==> src/rtl/i2c_regmap_pkg.sv <==
// ============================================================================
// Module      : i2c_regmap_pkg
// Description : Shared types and constants for the I2C register-map bridge:
//               controller state encoding, pointer width and the byte
//               returned for reads of unimplemented addresses.
// Revision    : 1.0 - initial release
// ============================================================================
`default_nettype none

package i2c_regmap_pkg;

  localparam int         PTR_W        = 8;
  localparam logic [7:0] READ_DEFAULT = 8'hFF;

  typedef enum logic [2:0] {
    ST_IDLE     = 3'd0,
    ST_GET_PTR  = 3'd1,
    ST_WR_DATA  = 3'd2,
    ST_RD_FETCH = 3'd3,
    ST_RD_WAIT  = 3'd4,
    ST_RD_HOLD  = 3'd5
  } state_t;

endpackage

`default_nettype wire

==> src/rtl/i2c_regmap.sv <==
// ============================================================================
// Module      : i2c_regmap
// Description : Bridges an I2C slave byte interface to a simple register
//               bus. The first written byte loads the register pointer,
//               following written bytes become register writes, and read
//               requests fetch bytes from the register at the pointer.
//               Register addresses beyond the implemented range drop
//               writes and read back as READ_DEFAULT.
// Config      : define I2C_REGMAP_AUTOINC_EN to advance the pointer after
//               every data byte; otherwise it only changes on pointer load.
// Ports       : clk, rst                     - clock, sync active-high reset
//               i_start/i_stop/i_read/i_write - one-cycle bus event pulses
//               i_write_valid/i_write_data/o_write_ready - received bytes
//               i_read_ready/o_read_valid/o_read_data    - bytes to transmit
//               o_reg_wr_en/o_reg_wr_addr/o_reg_wr_data  - register write
//               o_reg_rd_en/o_reg_rd_addr/i_reg_rd_data  - register read
//                 (i_reg_rd_data valid one cycle after o_reg_rd_en)
// Revision    : 1.0 - initial release
// ============================================================================
`default_nettype none

module i2c_regmap
  import i2c_regmap_pkg::*;
#(
  parameter int               NUM_REGS  = 16,
  parameter logic [PTR_W-1:0] RESET_PTR = 8'h00
) (
  input  logic             clk,
  input  logic             rst,
  input  logic             i_start,
  input  logic             i_stop,
  input  logic             i_read,
  input  logic             i_write,
  input  logic             i_write_valid,
  input  logic [7:0]       i_write_data,
  output logic             o_write_ready,
  input  logic             i_read_ready,
  output logic             o_read_valid,
  output logic [7:0]       o_read_data,
  output logic             o_reg_wr_en,
  output logic [PTR_W-1:0] o_reg_wr_addr,
  output logic [7:0]       o_reg_wr_data,
  output logic             o_reg_rd_en,
  output logic [PTR_W-1:0] o_reg_rd_addr,
  input  logic [7:0]       i_reg_rd_data
);

  // One extra bit so NUM_REGS = 256 compares correctly against an 8-bit ptr.
  localparam logic [PTR_W:0] c_NUM_REGS = (PTR_W + 1)'(NUM_REGS);

  state_t           r_state;
  logic [PTR_W-1:0] r_ptr;
  logic             r_rd_pend;   // read phase active, waiting for i_read_ready
  logic             r_read_valid;
  logic [7:0]       r_read_data;
  logic             r_wr_en;
  logic [PTR_W-1:0] r_wr_addr;
  logic [7:0]       r_wr_data;
  logic             r_rd_en;
  logic [PTR_W-1:0] r_rd_addr;

  logic             w_in_range;
  logic             w_wr_xfer;
  logic             w_bus_evt;
  logic [PTR_W-1:0] w_ptr_adv;

  assign w_in_range = ({1'b0, r_ptr} < c_NUM_REGS);
  assign w_wr_xfer  = i_write_valid && o_write_ready;
  assign w_bus_evt  = i_start || i_stop;

`ifdef I2C_REGMAP_AUTOINC_EN
  assign w_ptr_adv = r_ptr + 8'd1;
`else
  assign w_ptr_adv = r_ptr;
`endif

  always_ff @(posedge clk) begin
    if (rst) begin
      r_state      <= ST_IDLE;
      r_ptr        <= RESET_PTR;
      r_rd_pend    <= 1'b0;
      r_read_valid <= 1'b0;
      r_read_data  <= READ_DEFAULT;
      r_wr_en      <= 1'b0;
      r_wr_addr    <= '0;
      r_wr_data    <= '0;
      r_rd_en      <= 1'b0;
      r_rd_addr    <= '0;
    end else begin
      // Strobes are single-cycle unless re-armed below.
      r_wr_en <= 1'b0;
      r_rd_en <= 1'b0;
      unique case (r_state)
        ST_IDLE: begin
          if (w_bus_evt) begin
            r_rd_pend <= 1'b0;
          end else if (i_write) begin
            r_rd_pend <= 1'b0;
            r_state   <= ST_GET_PTR;
          end else if (i_read || r_rd_pend) begin
            if (i_read_ready) begin
              r_rd_pend <= 1'b0;
              r_rd_en   <= w_in_range;
              r_rd_addr <= r_ptr;
              r_state   <= ST_RD_FETCH;
            end else begin
              r_rd_pend <= 1'b1;
            end
          end
        end
        ST_GET_PTR: begin
          if (w_wr_xfer) begin
            r_ptr <= i_write_data;
          end
          if (w_bus_evt) begin
            r_state <= ST_IDLE;
          end else if (w_wr_xfer) begin
            r_state <= ST_WR_DATA;
          end
        end
        ST_WR_DATA: begin
          // A byte arriving together with stop/start is still written.
          if (w_wr_xfer) begin
            r_wr_en <= w_in_range;
            if (w_in_range) begin
              r_wr_addr <= r_ptr;
              r_wr_data <= i_write_data;
            end
            r_ptr <= w_ptr_adv;
          end
          if (w_bus_evt) begin
            r_state <= ST_IDLE;
          end
        end
        ST_RD_FETCH: begin
          r_state <= w_bus_evt ? ST_IDLE : ST_RD_WAIT;
        end
        ST_RD_WAIT: begin
          if (w_bus_evt) begin
            r_state <= ST_IDLE;
          end else begin
            r_read_data  <= w_in_range ? i_reg_rd_data : READ_DEFAULT;
            r_read_valid <= 1'b1;
            r_state      <= ST_RD_HOLD;
          end
        end
        ST_RD_HOLD: begin
          if (w_bus_evt) begin
            // Abort: the fetched byte is discarded and ptr is left alone.
            r_read_valid <= 1'b0;
            r_state      <= ST_IDLE;
          end else if (i_read_ready) begin
            r_read_valid <= 1'b0;
            r_ptr        <= w_ptr_adv;
            r_rd_pend    <= 1'b1;
            r_state      <= ST_IDLE;
          end
        end
        default: begin
          r_state <= ST_IDLE;
        end
      endcase
    end
  end

  assign o_write_ready = (r_state == ST_GET_PTR) || (r_state == ST_WR_DATA);
  assign o_read_valid  = r_read_valid;
  assign o_read_data   = r_read_data;
  assign o_reg_wr_en   = r_wr_en;
  assign o_reg_wr_addr = r_wr_addr;
  assign o_reg_wr_data = r_wr_data;
  assign o_reg_rd_en   = r_rd_en;
  assign o_reg_rd_addr = r_rd_addr;

endmodule

`default_nettype wire

==> config.mk <==
export PLATFORM = ihp-sg13g2
export DESIGN_NAME = i2c_regmap
export DESIGN_NICKNAME = d
export VERILOG_FILES = /design/src/rtl/i2c_regmap_pkg.sv /design/src/rtl/i2c_regmap.sv
export SDC_FILE = /design/constraint.sdc
export NUM_CORES = 1
export LEC_CHECK = 0
export BUFFER_PORTS_ARGS = -buffer_cell sg13g2_buf_4
export CAP_MARGIN = 0
export CORE_MARGIN = 17
export CORE_UTILIZATION = 57
export DETAILED_ROUTE_END_ITERATION = 7
export PLACE_DENSITY = 0.86
export SETUP_SLACK_MARGIN = 0.3
export SYNTH_ARGS = -nofsm -noshare
export SYNTH_HDL_FRONTEND = slang
export SYNTH_SLANG_ARGS = --single-unit
==> constraint.sdc <==
create_clock -name clk -period 2.7 [get_ports clk]
set_clock_uncertainty 0.15 [all_clocks]
set_input_delay 0.54 -clock clk [delete_from_list [all_inputs] [get_ports clk]]
set_output_delay 0.54 -clock clk [all_outputs]
set_load 0.02 [all_outputs]
==> summary.md, run 1 <==
| Metric | Value |
|---|---|
| Run status | `completed` |
| Global-route wire length before repair | `12.2 mm` |
| DP HPWL | `approximately 6 mm` |
| Row cnt | `21` |
| Worst-case reg-to-reg path depth | `7` |
| Die height | `between 100 and 150 µm` |
| Final setup TNS | `0 ns` |
| Highest routing layer actually used | `Metal4` |
| Worst-Margin Slew | `0.347 ns` |
| Req. time, crit path | `2.66 ns` |
| H-tree depth | `3` |
| Metal3 WL | `between 2 and 3 mm` |
| Vias | `about 1900` |
| Distinct cells, synth | `27` |
| Ant. Diodes | `0` |
| RSZ-0062 raised after global routing | `false` |
| Reg2Reg Setup Slack | `1.11 ns` |
| Cell area after layout | `around 5300 µm²` |
| Critical Path Start | `r_state[0]$_SDFFE_PP0P_` |
| Max-slew violations | `0` |
| TAP cells | `0` |
| CP arrival | `between 1.5 and 2 ns` |
| CTS tree | `done` |
| Grt ovf | `0` |
| Hold_buf cts | `0` |
| Worst Hold Class | `flip-flop to flip-flop` |
| Clock share of power | `20.7%` |
| Die extent in x | `approximately 120 µm` |
| Post-DR vias/cell | `5.32` |
| Gate power share | `6.7%` |
| DRC Markers | `0` |
| RePlAce Congestion | `0.508` |
| Max Fclk | `about 0.63 GHz` |
| VDD IR max | `3.62 mV` |
| Seq pwr share | `approximately 73%` |
| Post-CTS resize count | `0` |
| Sequential-to-total area share from yosys stat | `between 50% and 60%` |
| # setup viols final | `0` |
| Setup WS post-layout | `approximately 1.1 ns` |
| Critical Path End Type | `flip-flop` |
| RR Endpoint | `o_reg_rd_addr[4]$_SDFFE_PP0P_` |
| Initial core utilization | `about three fifths` |
| Multi-input gate area | `1480 µm²` |
| Slowest CP cell | `dfrbpq_1` |
| Setup Buffers After CTS | `0` |
| Later-pin clock latency in the skew report | `0.23 ns` |
| Post-DR wirelength/cell | `21.6 µm` |
| Largest net degree at the start of global routing | `9` |
| Minimum clock period after layout | `1.59 ns` |
| DRT iter0 DRCs | `94` |
| TritonCTS buffer count | `9` |
| Count of state elements after synthesis | `47` |
| Switching power of the nets | `0.000195 W` |
| Fin util | `80.1%` |
| DR pass1 iterations | `4` |
| WS Path Type | `flip-flop to flip-flop` |
| I/O pin total | `60` |
| Vias in the first global route | `1867` |
| CP dominant cell by count | `buf_1` |
| Routed WL | `7.53 mm` |
| Pwr per Cell Area | `246 nW/µm²` |
| Net Sw Frac | `~15%` |
| Fillers | `286` |
| Root Buffer | `buf_4` |
| Antenna Nets Post-Route | `0` |
| Die ar. | `approximately 14000 µm²` |
| P&R area growth vs syn | `33.0%` |
| Number of port buffers | `59` |
| Clk sinks | `47` |
| Clock Tree Buf Depth | `2` |
| Crit path launch type | `flip-flop` |
| P_int | `0.00110 W` |
| Max Fanout on Critical Path | `8` |
| FF-to-FF Start | `r_state[0]$_SDFFE_PP0P_` |
| Worst-path clk slew | `roughly 0.040 ns` |
| YS warnings | `1` |
| CP Cell Sequence | `buf_1 > or2_1 > nor4_2 > buf_1 > buf_1 > nand2b_1 > a21oi_1` |
| Synthesized area | `around 3900 µm²` |
| Max-fanout violation count | `0` |
| Final #Nets | `between 300 and 400` |
| Core Region | `around 6600 µm²` |
| Final hold viol count | `0` |
| Setup slack after placement | `0.975 ns` |
| Wl on Metal2 | `4.35 mm` |
| Dpl cell area | `5110 µm²` |
| Worst path max stage delay | `0.26 ns` |
| Mean post-synth cell area | `17.1 µm²` |
| Ratio of cells with drive above 1 in the final layout | `~20%` |
| Relative slew slack | `between 80 and 90%` |
| Fin crit share | `58.9%` |
| Register area | `between 2000 and 2500 µm²` |
| Total Routing Usage GR | `7.98%` |
| Max-cap violations | `0` |
| Leakage power | `115 nW` |
| Antenna violations before repair | `0` |
| Metal4 wire length | `276 µm` |
| Synth Instances | `231` |
| Worst Setup EP | `o_reg_rd_addr[4]$_SDFFE_PP0P_` |
[worst max-delay path: cells and delay by family (launching register included)]
family          cells  cell delay, ns
flops               1            0.26
buf+inv             3            0.52
compound gates      1            0.06
simple gates        3            0.49
[power groups by stage]
stage / registers, W / logic (W) / clock network (W)
after detailed placement: 0.000950 / 0.0000850 / 0
after global routing: 0.000937 / 0.0000960 / 0.000297
after CTS: 0.000938 / 0.0000853 / 0.000274
after floorplan: 0.000949 / 0.0000491 / 0
final: 0.000938 / 0.0000864 / 0.000268
after global placement: 0.000950 / 0.0000827 / 0
[worst min-delay path by stage]
| stage | endpoint | slack [ns] | from | depth (start not counted) |
|---|---|---|---|---|
| finish | o_reg_wr_addr[7]$_SDFFE_PP0P_ | 0.13 | o_reg_wr_addr[7]$_SDFFE_PP0P_ | 1 |
| global route | o_read_data[6]$_SDFFE_PP1P_ | 0.16 | o_read_data[6]$_SDFFE_PP1P_ | 2 |
| CTS | o_reg_wr_addr[7]$_SDFFE_PP0P_ | 0.13 | o_reg_wr_addr[7]$_SDFFE_PP0P_ | 1 |
| detailed placement | o_reg_wr_addr[6]$_SDFFE_PP0P_ | 0.12 | o_reg_wr_addr[6]$_SDFFE_PP0P_ | 1 |
| global placement | o_reg_wr_addr[7]$_SDFFE_PP0P_ | 0.12 | o_reg_wr_addr[7]$_SDFFE_PP0P_ | 1 |
| floorplan | o_reg_rd_addr[6]$_SDFFE_PP0P_ | 0.13 | r_ptr[6]$_SDFFE_PP0P_ | 2 |
[routing by layer]
layer   GRT usage (%)  vias to the layer above
Metal5              0                        -
Metal4          0.172                        0
Metal3           10.6                       57
Metal1              -                      998
Metal2           22.8                      802
[cells in the final DEF, fill, tap and decap left out, types with 4 or more instances in the layout]
cell	count
a21oi_1	35
and2_1	6
buf_1	16
buf_4	68
dfrbpq_1	47
inv_1	4
nand2_1	50
nand2b_1	20
nor2_1	9
nor2b_1	11
nor3_1	4
o21ai_1	14
tiehi	47
[sequential cells by signal, summed over array words and instances, names as in the netlist]
| register | cells |
|---|---|
| o_reg_rd_en | 1 |
| o_read_data | 8 |
| r_state | 3 |
| o_read_valid | 1 |
| o_reg_rd_addr | 8 |
| r_rd_pend | 1 |
| o_reg_wr_addr | 8 |
| r_ptr | 8 |
| o_reg_wr_en | 1 |
| o_reg_wr_data | 8 |
[metrics by stage]
stage	total power, W	hold WS [ns]	instances
6_report	0.00129	0.128	349
5_1_grt	0.00133	0.156	349
4_1_cts	0.00130	0.132	349
3_5_place_dp	0.00103	0.118	339
3_3_place_gp	0.00103	0.119	339
2_1_floorplan	0.000998	0.133	277
[cell families after synthesis]
logic type | after synthesis | synth area share, %
mux | 1 | 0.460
simple gates | 113 | 24.4
flops | 47 | 58.3
compound gates | 52 | 12.3
other cells | 1 | 0.184
xor+xnor | 1 | 0.368
buf+inv | 16 | 3.95
[synthesized netlist by cell type (all sizes together)]
library cell,count,area (µm²)
a21oi,35,318
a221oi,2,29.0
a22oi,1,10.8
and2,6,54.4
and3,1,12.7
and4,3,43.5
buf,13,140
dfrbpq,47,2300
inv,3,16.3
mux2,1,18.1
nand2,50,363
nand2b,20,181
nand4,1,10.9
nor2,9,65.3
nor2b,12,112
nor3,4,36.3
nor4,4,54.4
o21ai,14,127
or2,2,18.1
or3,1,12.7
tiehi,1,7.26
xnor2,1,14.5
[cell type report]
class	instances	area share, %
clock buffers	9	2.49
clock inverters	1	0.104
inverters	3	0.311
multi-input cells	167	28.2
flip-flops and latches	47	43.8
tie cells	47	6.50
repair buffers	75	18.5
Power figures use the tool's default switching activity.
==> run 2, diff against run 1 <==
CORE_UTILIZATION = 48   (was 57)
PLACE_DENSITY = 0.77   (was 0.86)
clock period = 1.4 ns   (was 2.7 ns; I/O delays follow)
==> run 2 against run 1 <==
Wire length up 14%; largest power group unchanged; non-clock buffer count grew 24; first-iteration DRC count increased by 55%; worst setup slack worse by 0.91 ns; die area up 13%; clock power grew 94%; count of clock-buffer cells in the layout is the same; combinational power grew to 2.7 times the previous value; final cell count is 6.9% higher.
==> summary.md, run 2 (synthesized netlist as in run 1, its figures left out) <==
| Metric | Value |
|---|---|
| Hold path depth | `2` |
| Antenna violations before repair | `0` |
| WS Path Type | `flip-flop to flip-flop` |
| Ant. Diodes | `0` |
| Post-DR vias/cell | `5.27` |
| Die height | `125 µm` |
| Later-pin clock latency in the skew report | `approximately 0.23 ns` |
| P&R area growth vs syn | `51.5%` |
| Hold Path Origin | `rst` |
| Final hold viol count | `0` |
| Ratio of cells with drive above 1 in the final layout | `41.8%` |
| WP depth | `5` |
| WHS | `0.0608 ns` |
| Final setup TNS | `0 ns` |
| CP Cell Sequence | `or2_1 > buf_8 > nor2_2 > a221oi_1 > mux2_1` |
| RePlAce Congestion | `0.513` |
| Max Fclk | `around 0.83 GHz` |
| CTS tree | `done` |
| Antenna Nets Post-Route | `0` |
| Leakage power | `167 nW` |
| TAP cells | `0` |
| Pwr per Cell Area | `429 nW/µm²` |
| # setup viols final | `0` |
| Grt ovf | `0` |
| H-tree depth | `3` |
| Final #Nets | `398` |
| Slowest CP cell | `dfrbpq_2` |
| Cell count after placement | `344` |
| Root Buffer | `buf_4` |
| Max-slew violations | `0` |
| Initial core utilization | `50.3%` |
| Max-fanout violation count | `0` |
| P_int | `0.00216 W` |
| Critical Path End Type | `flip-flop` |
| Hold Path End | `o_reg_wr_data[7]$_SDFFE_PP0P_` |
| Gate power share | `9.0%` |
| Wl on Metal2 | `approximately 5.1 mm` |
| Worst Path Buf+Inv | `1` |
| Max-cap violations | `0` |
| RR Endpoint | `r_state[1]$_SDFFE_PP0P_` |
| I/O pin total | `60` |
| DR pass1 iterations | `4` |
| Crit path launch type | `flip-flop` |
| Vias | `slightly below 2000` |
| Fillers | `327` |
| Net Sw Frac | `between 10% and 20%` |
| DRT iter0 DRCs | `146` |
| RSZ-0062 raised after global routing | `true` |
| CP arrival | `~1.2 ns` |
| Metal3 WL | `3.24 mm` |
| Global-route wire length before repair | `between 10 and 15 mm` |
| TritonCTS buffer count | `9` |
| Seq pwr share | `70.6%` |
| VDD IR max | `2.53 mV` |
| Worst path max stage delay | `0.24 ns` |
| Clock Tree Buf Depth | `2` |
| DP HPWL | `a little over 6 mm` |
| Max Fanout on Critical Path | `8` |
| Row cnt | `23` |
| Cell family with most CP delay | `flip-flops` |
| Worst-case reg-to-reg path depth | `5` |
| Core Region | `approximately 8000 µm²` |
| Req. time, crit path | `1.37 ns` |
| Vias in the first global route | `1983` |
| Largest net degree at the start of global routing | `9` |
| Minimum clock period after layout | `1.20 ns` |
| Post-Layout Cell Count | `373` |
| Total Routing Usage GR | `approximately 7.5%` |
| Commonest cells after routing, fill and taps aside | `buf_4, tiehi, dfrbpq_1` |
| Clk sinks | `47` |
| Post-DR wirelength/cell | `23.1 µm` |
| Worst-Margin Slew | `about 0.21 ns` |
| Worst Hold Class | `input pin to flip-flop` |
| Most common cell after layout, fill and taps aside | `buf_4` |
| Die extent in x | `125 µm` |
| Die ar. | `15500 µm²` |
| Worst-path clk slew | `0.05 ns` |
| Run status | `completed` |
| Fin crit share | `between 80% and 90%` |
| Routed WL | `8.60 mm` |
| DRC Markers | `0` |
| Number of port buffers | `59` |
| Relative slew slack | `91.5%` |
| Hold_buf cts | `0` |
| Clock share of power | `20.3%` |
| Reg2Reg Setup Slack | `about 0.2 ns` |
| Metal4 wire length | `285 µm` |
| FF-to-FF Start | `r_state[0]$_SDFFE_PP0P_` |
| Switching power of the nets | `0.000403 W` |
run 2: cell type report:
| class | instances | area, µm² | share of cell area, % |
|---|---|---|---|
| clock buffer | 9 | 131 | 2.18 |
| clock inverter | 1 | 5.44 | 0.0910 |
| inverter | 3 | 18.1 | 0.303 |
| multi-input combinational | 167 | 1730 | 28.9 |
| sequential | 47 | 2310 | 38.7 |
| tie | 47 | 341 | 5.70 |
| timing repair buffer | 99 | 1440 | 24.1 |
run 2: worst max path at each step:
stage	start	endpoint	slack, ns
final	r_state[0]$_SDFFE_PP0P_	r_state[1]$_SDFFE_PP0P_	0.20
after global placement	i_start	o_reg_rd_addr[2]$_SDFFE_PP0P_	0.07
after floorplan	i_start	o_reg_rd_addr[6]$_SDFFE_PP0P_	0.22
after CTS	r_state[0]$_SDFFE_PP0P_	o_write_ready	0.23
after detailed placement	i_start	o_reg_rd_addr[1]$_SDFFE_PP0P_	-0.003
after global routing	r_ptr[6]$_SDFFE_PP0P_	o_reg_wr_data[0]$_SDFFE_PP0P_	0.15
run 2: stage by stage:
step	instance area, µm²	worst slack, ns	total power [W]	util [%]
floorplan	4290	0.224	0.00193	-
global placement	5190	0.0683	0.00200	66.1
detailed placement	5190	-0.00299	0.00200	66.1
CTS	5750	0.230	0.00255	73.3
global route	5980	0.154	0.00264	76.2
finish	5980	0.201	0.00256	76.2
run 2: routing by layer:
layer	vias to the layer above	track usage, %	part of all wire [%]
Metal1	1050	-	-
Metal2	865	20.9	59
Metal3	49	10.3	38
Metal4	2	0.0611	3.3
Metal5	-	0	0.17
run 2: what timing repair did:
action,4_1_cts,5_1_grt
resized for setup,72,28
pin swaps,29,19
endpoints found under the setup margin,45,47
setup buffers,14,5
run 2: power by group through the flow:
| stage | Sequential [W] | Combinational, W | Clock (W) |
|---|---|---|---|
| after CTS | 0.00181 | 0.000204 | 0.000533 |
| after global routing | 0.00181 | 0.000251 | 0.000582 |
| after detailed placement | 0.00183 | 0.000170 | 0 |
| after floorplan | 0.00183 | 0.0000954 | 0 |
| final | 0.00181 | 0.000231 | 0.000521 |
| after global placement | 0.00183 | 0.000167 | 0 |
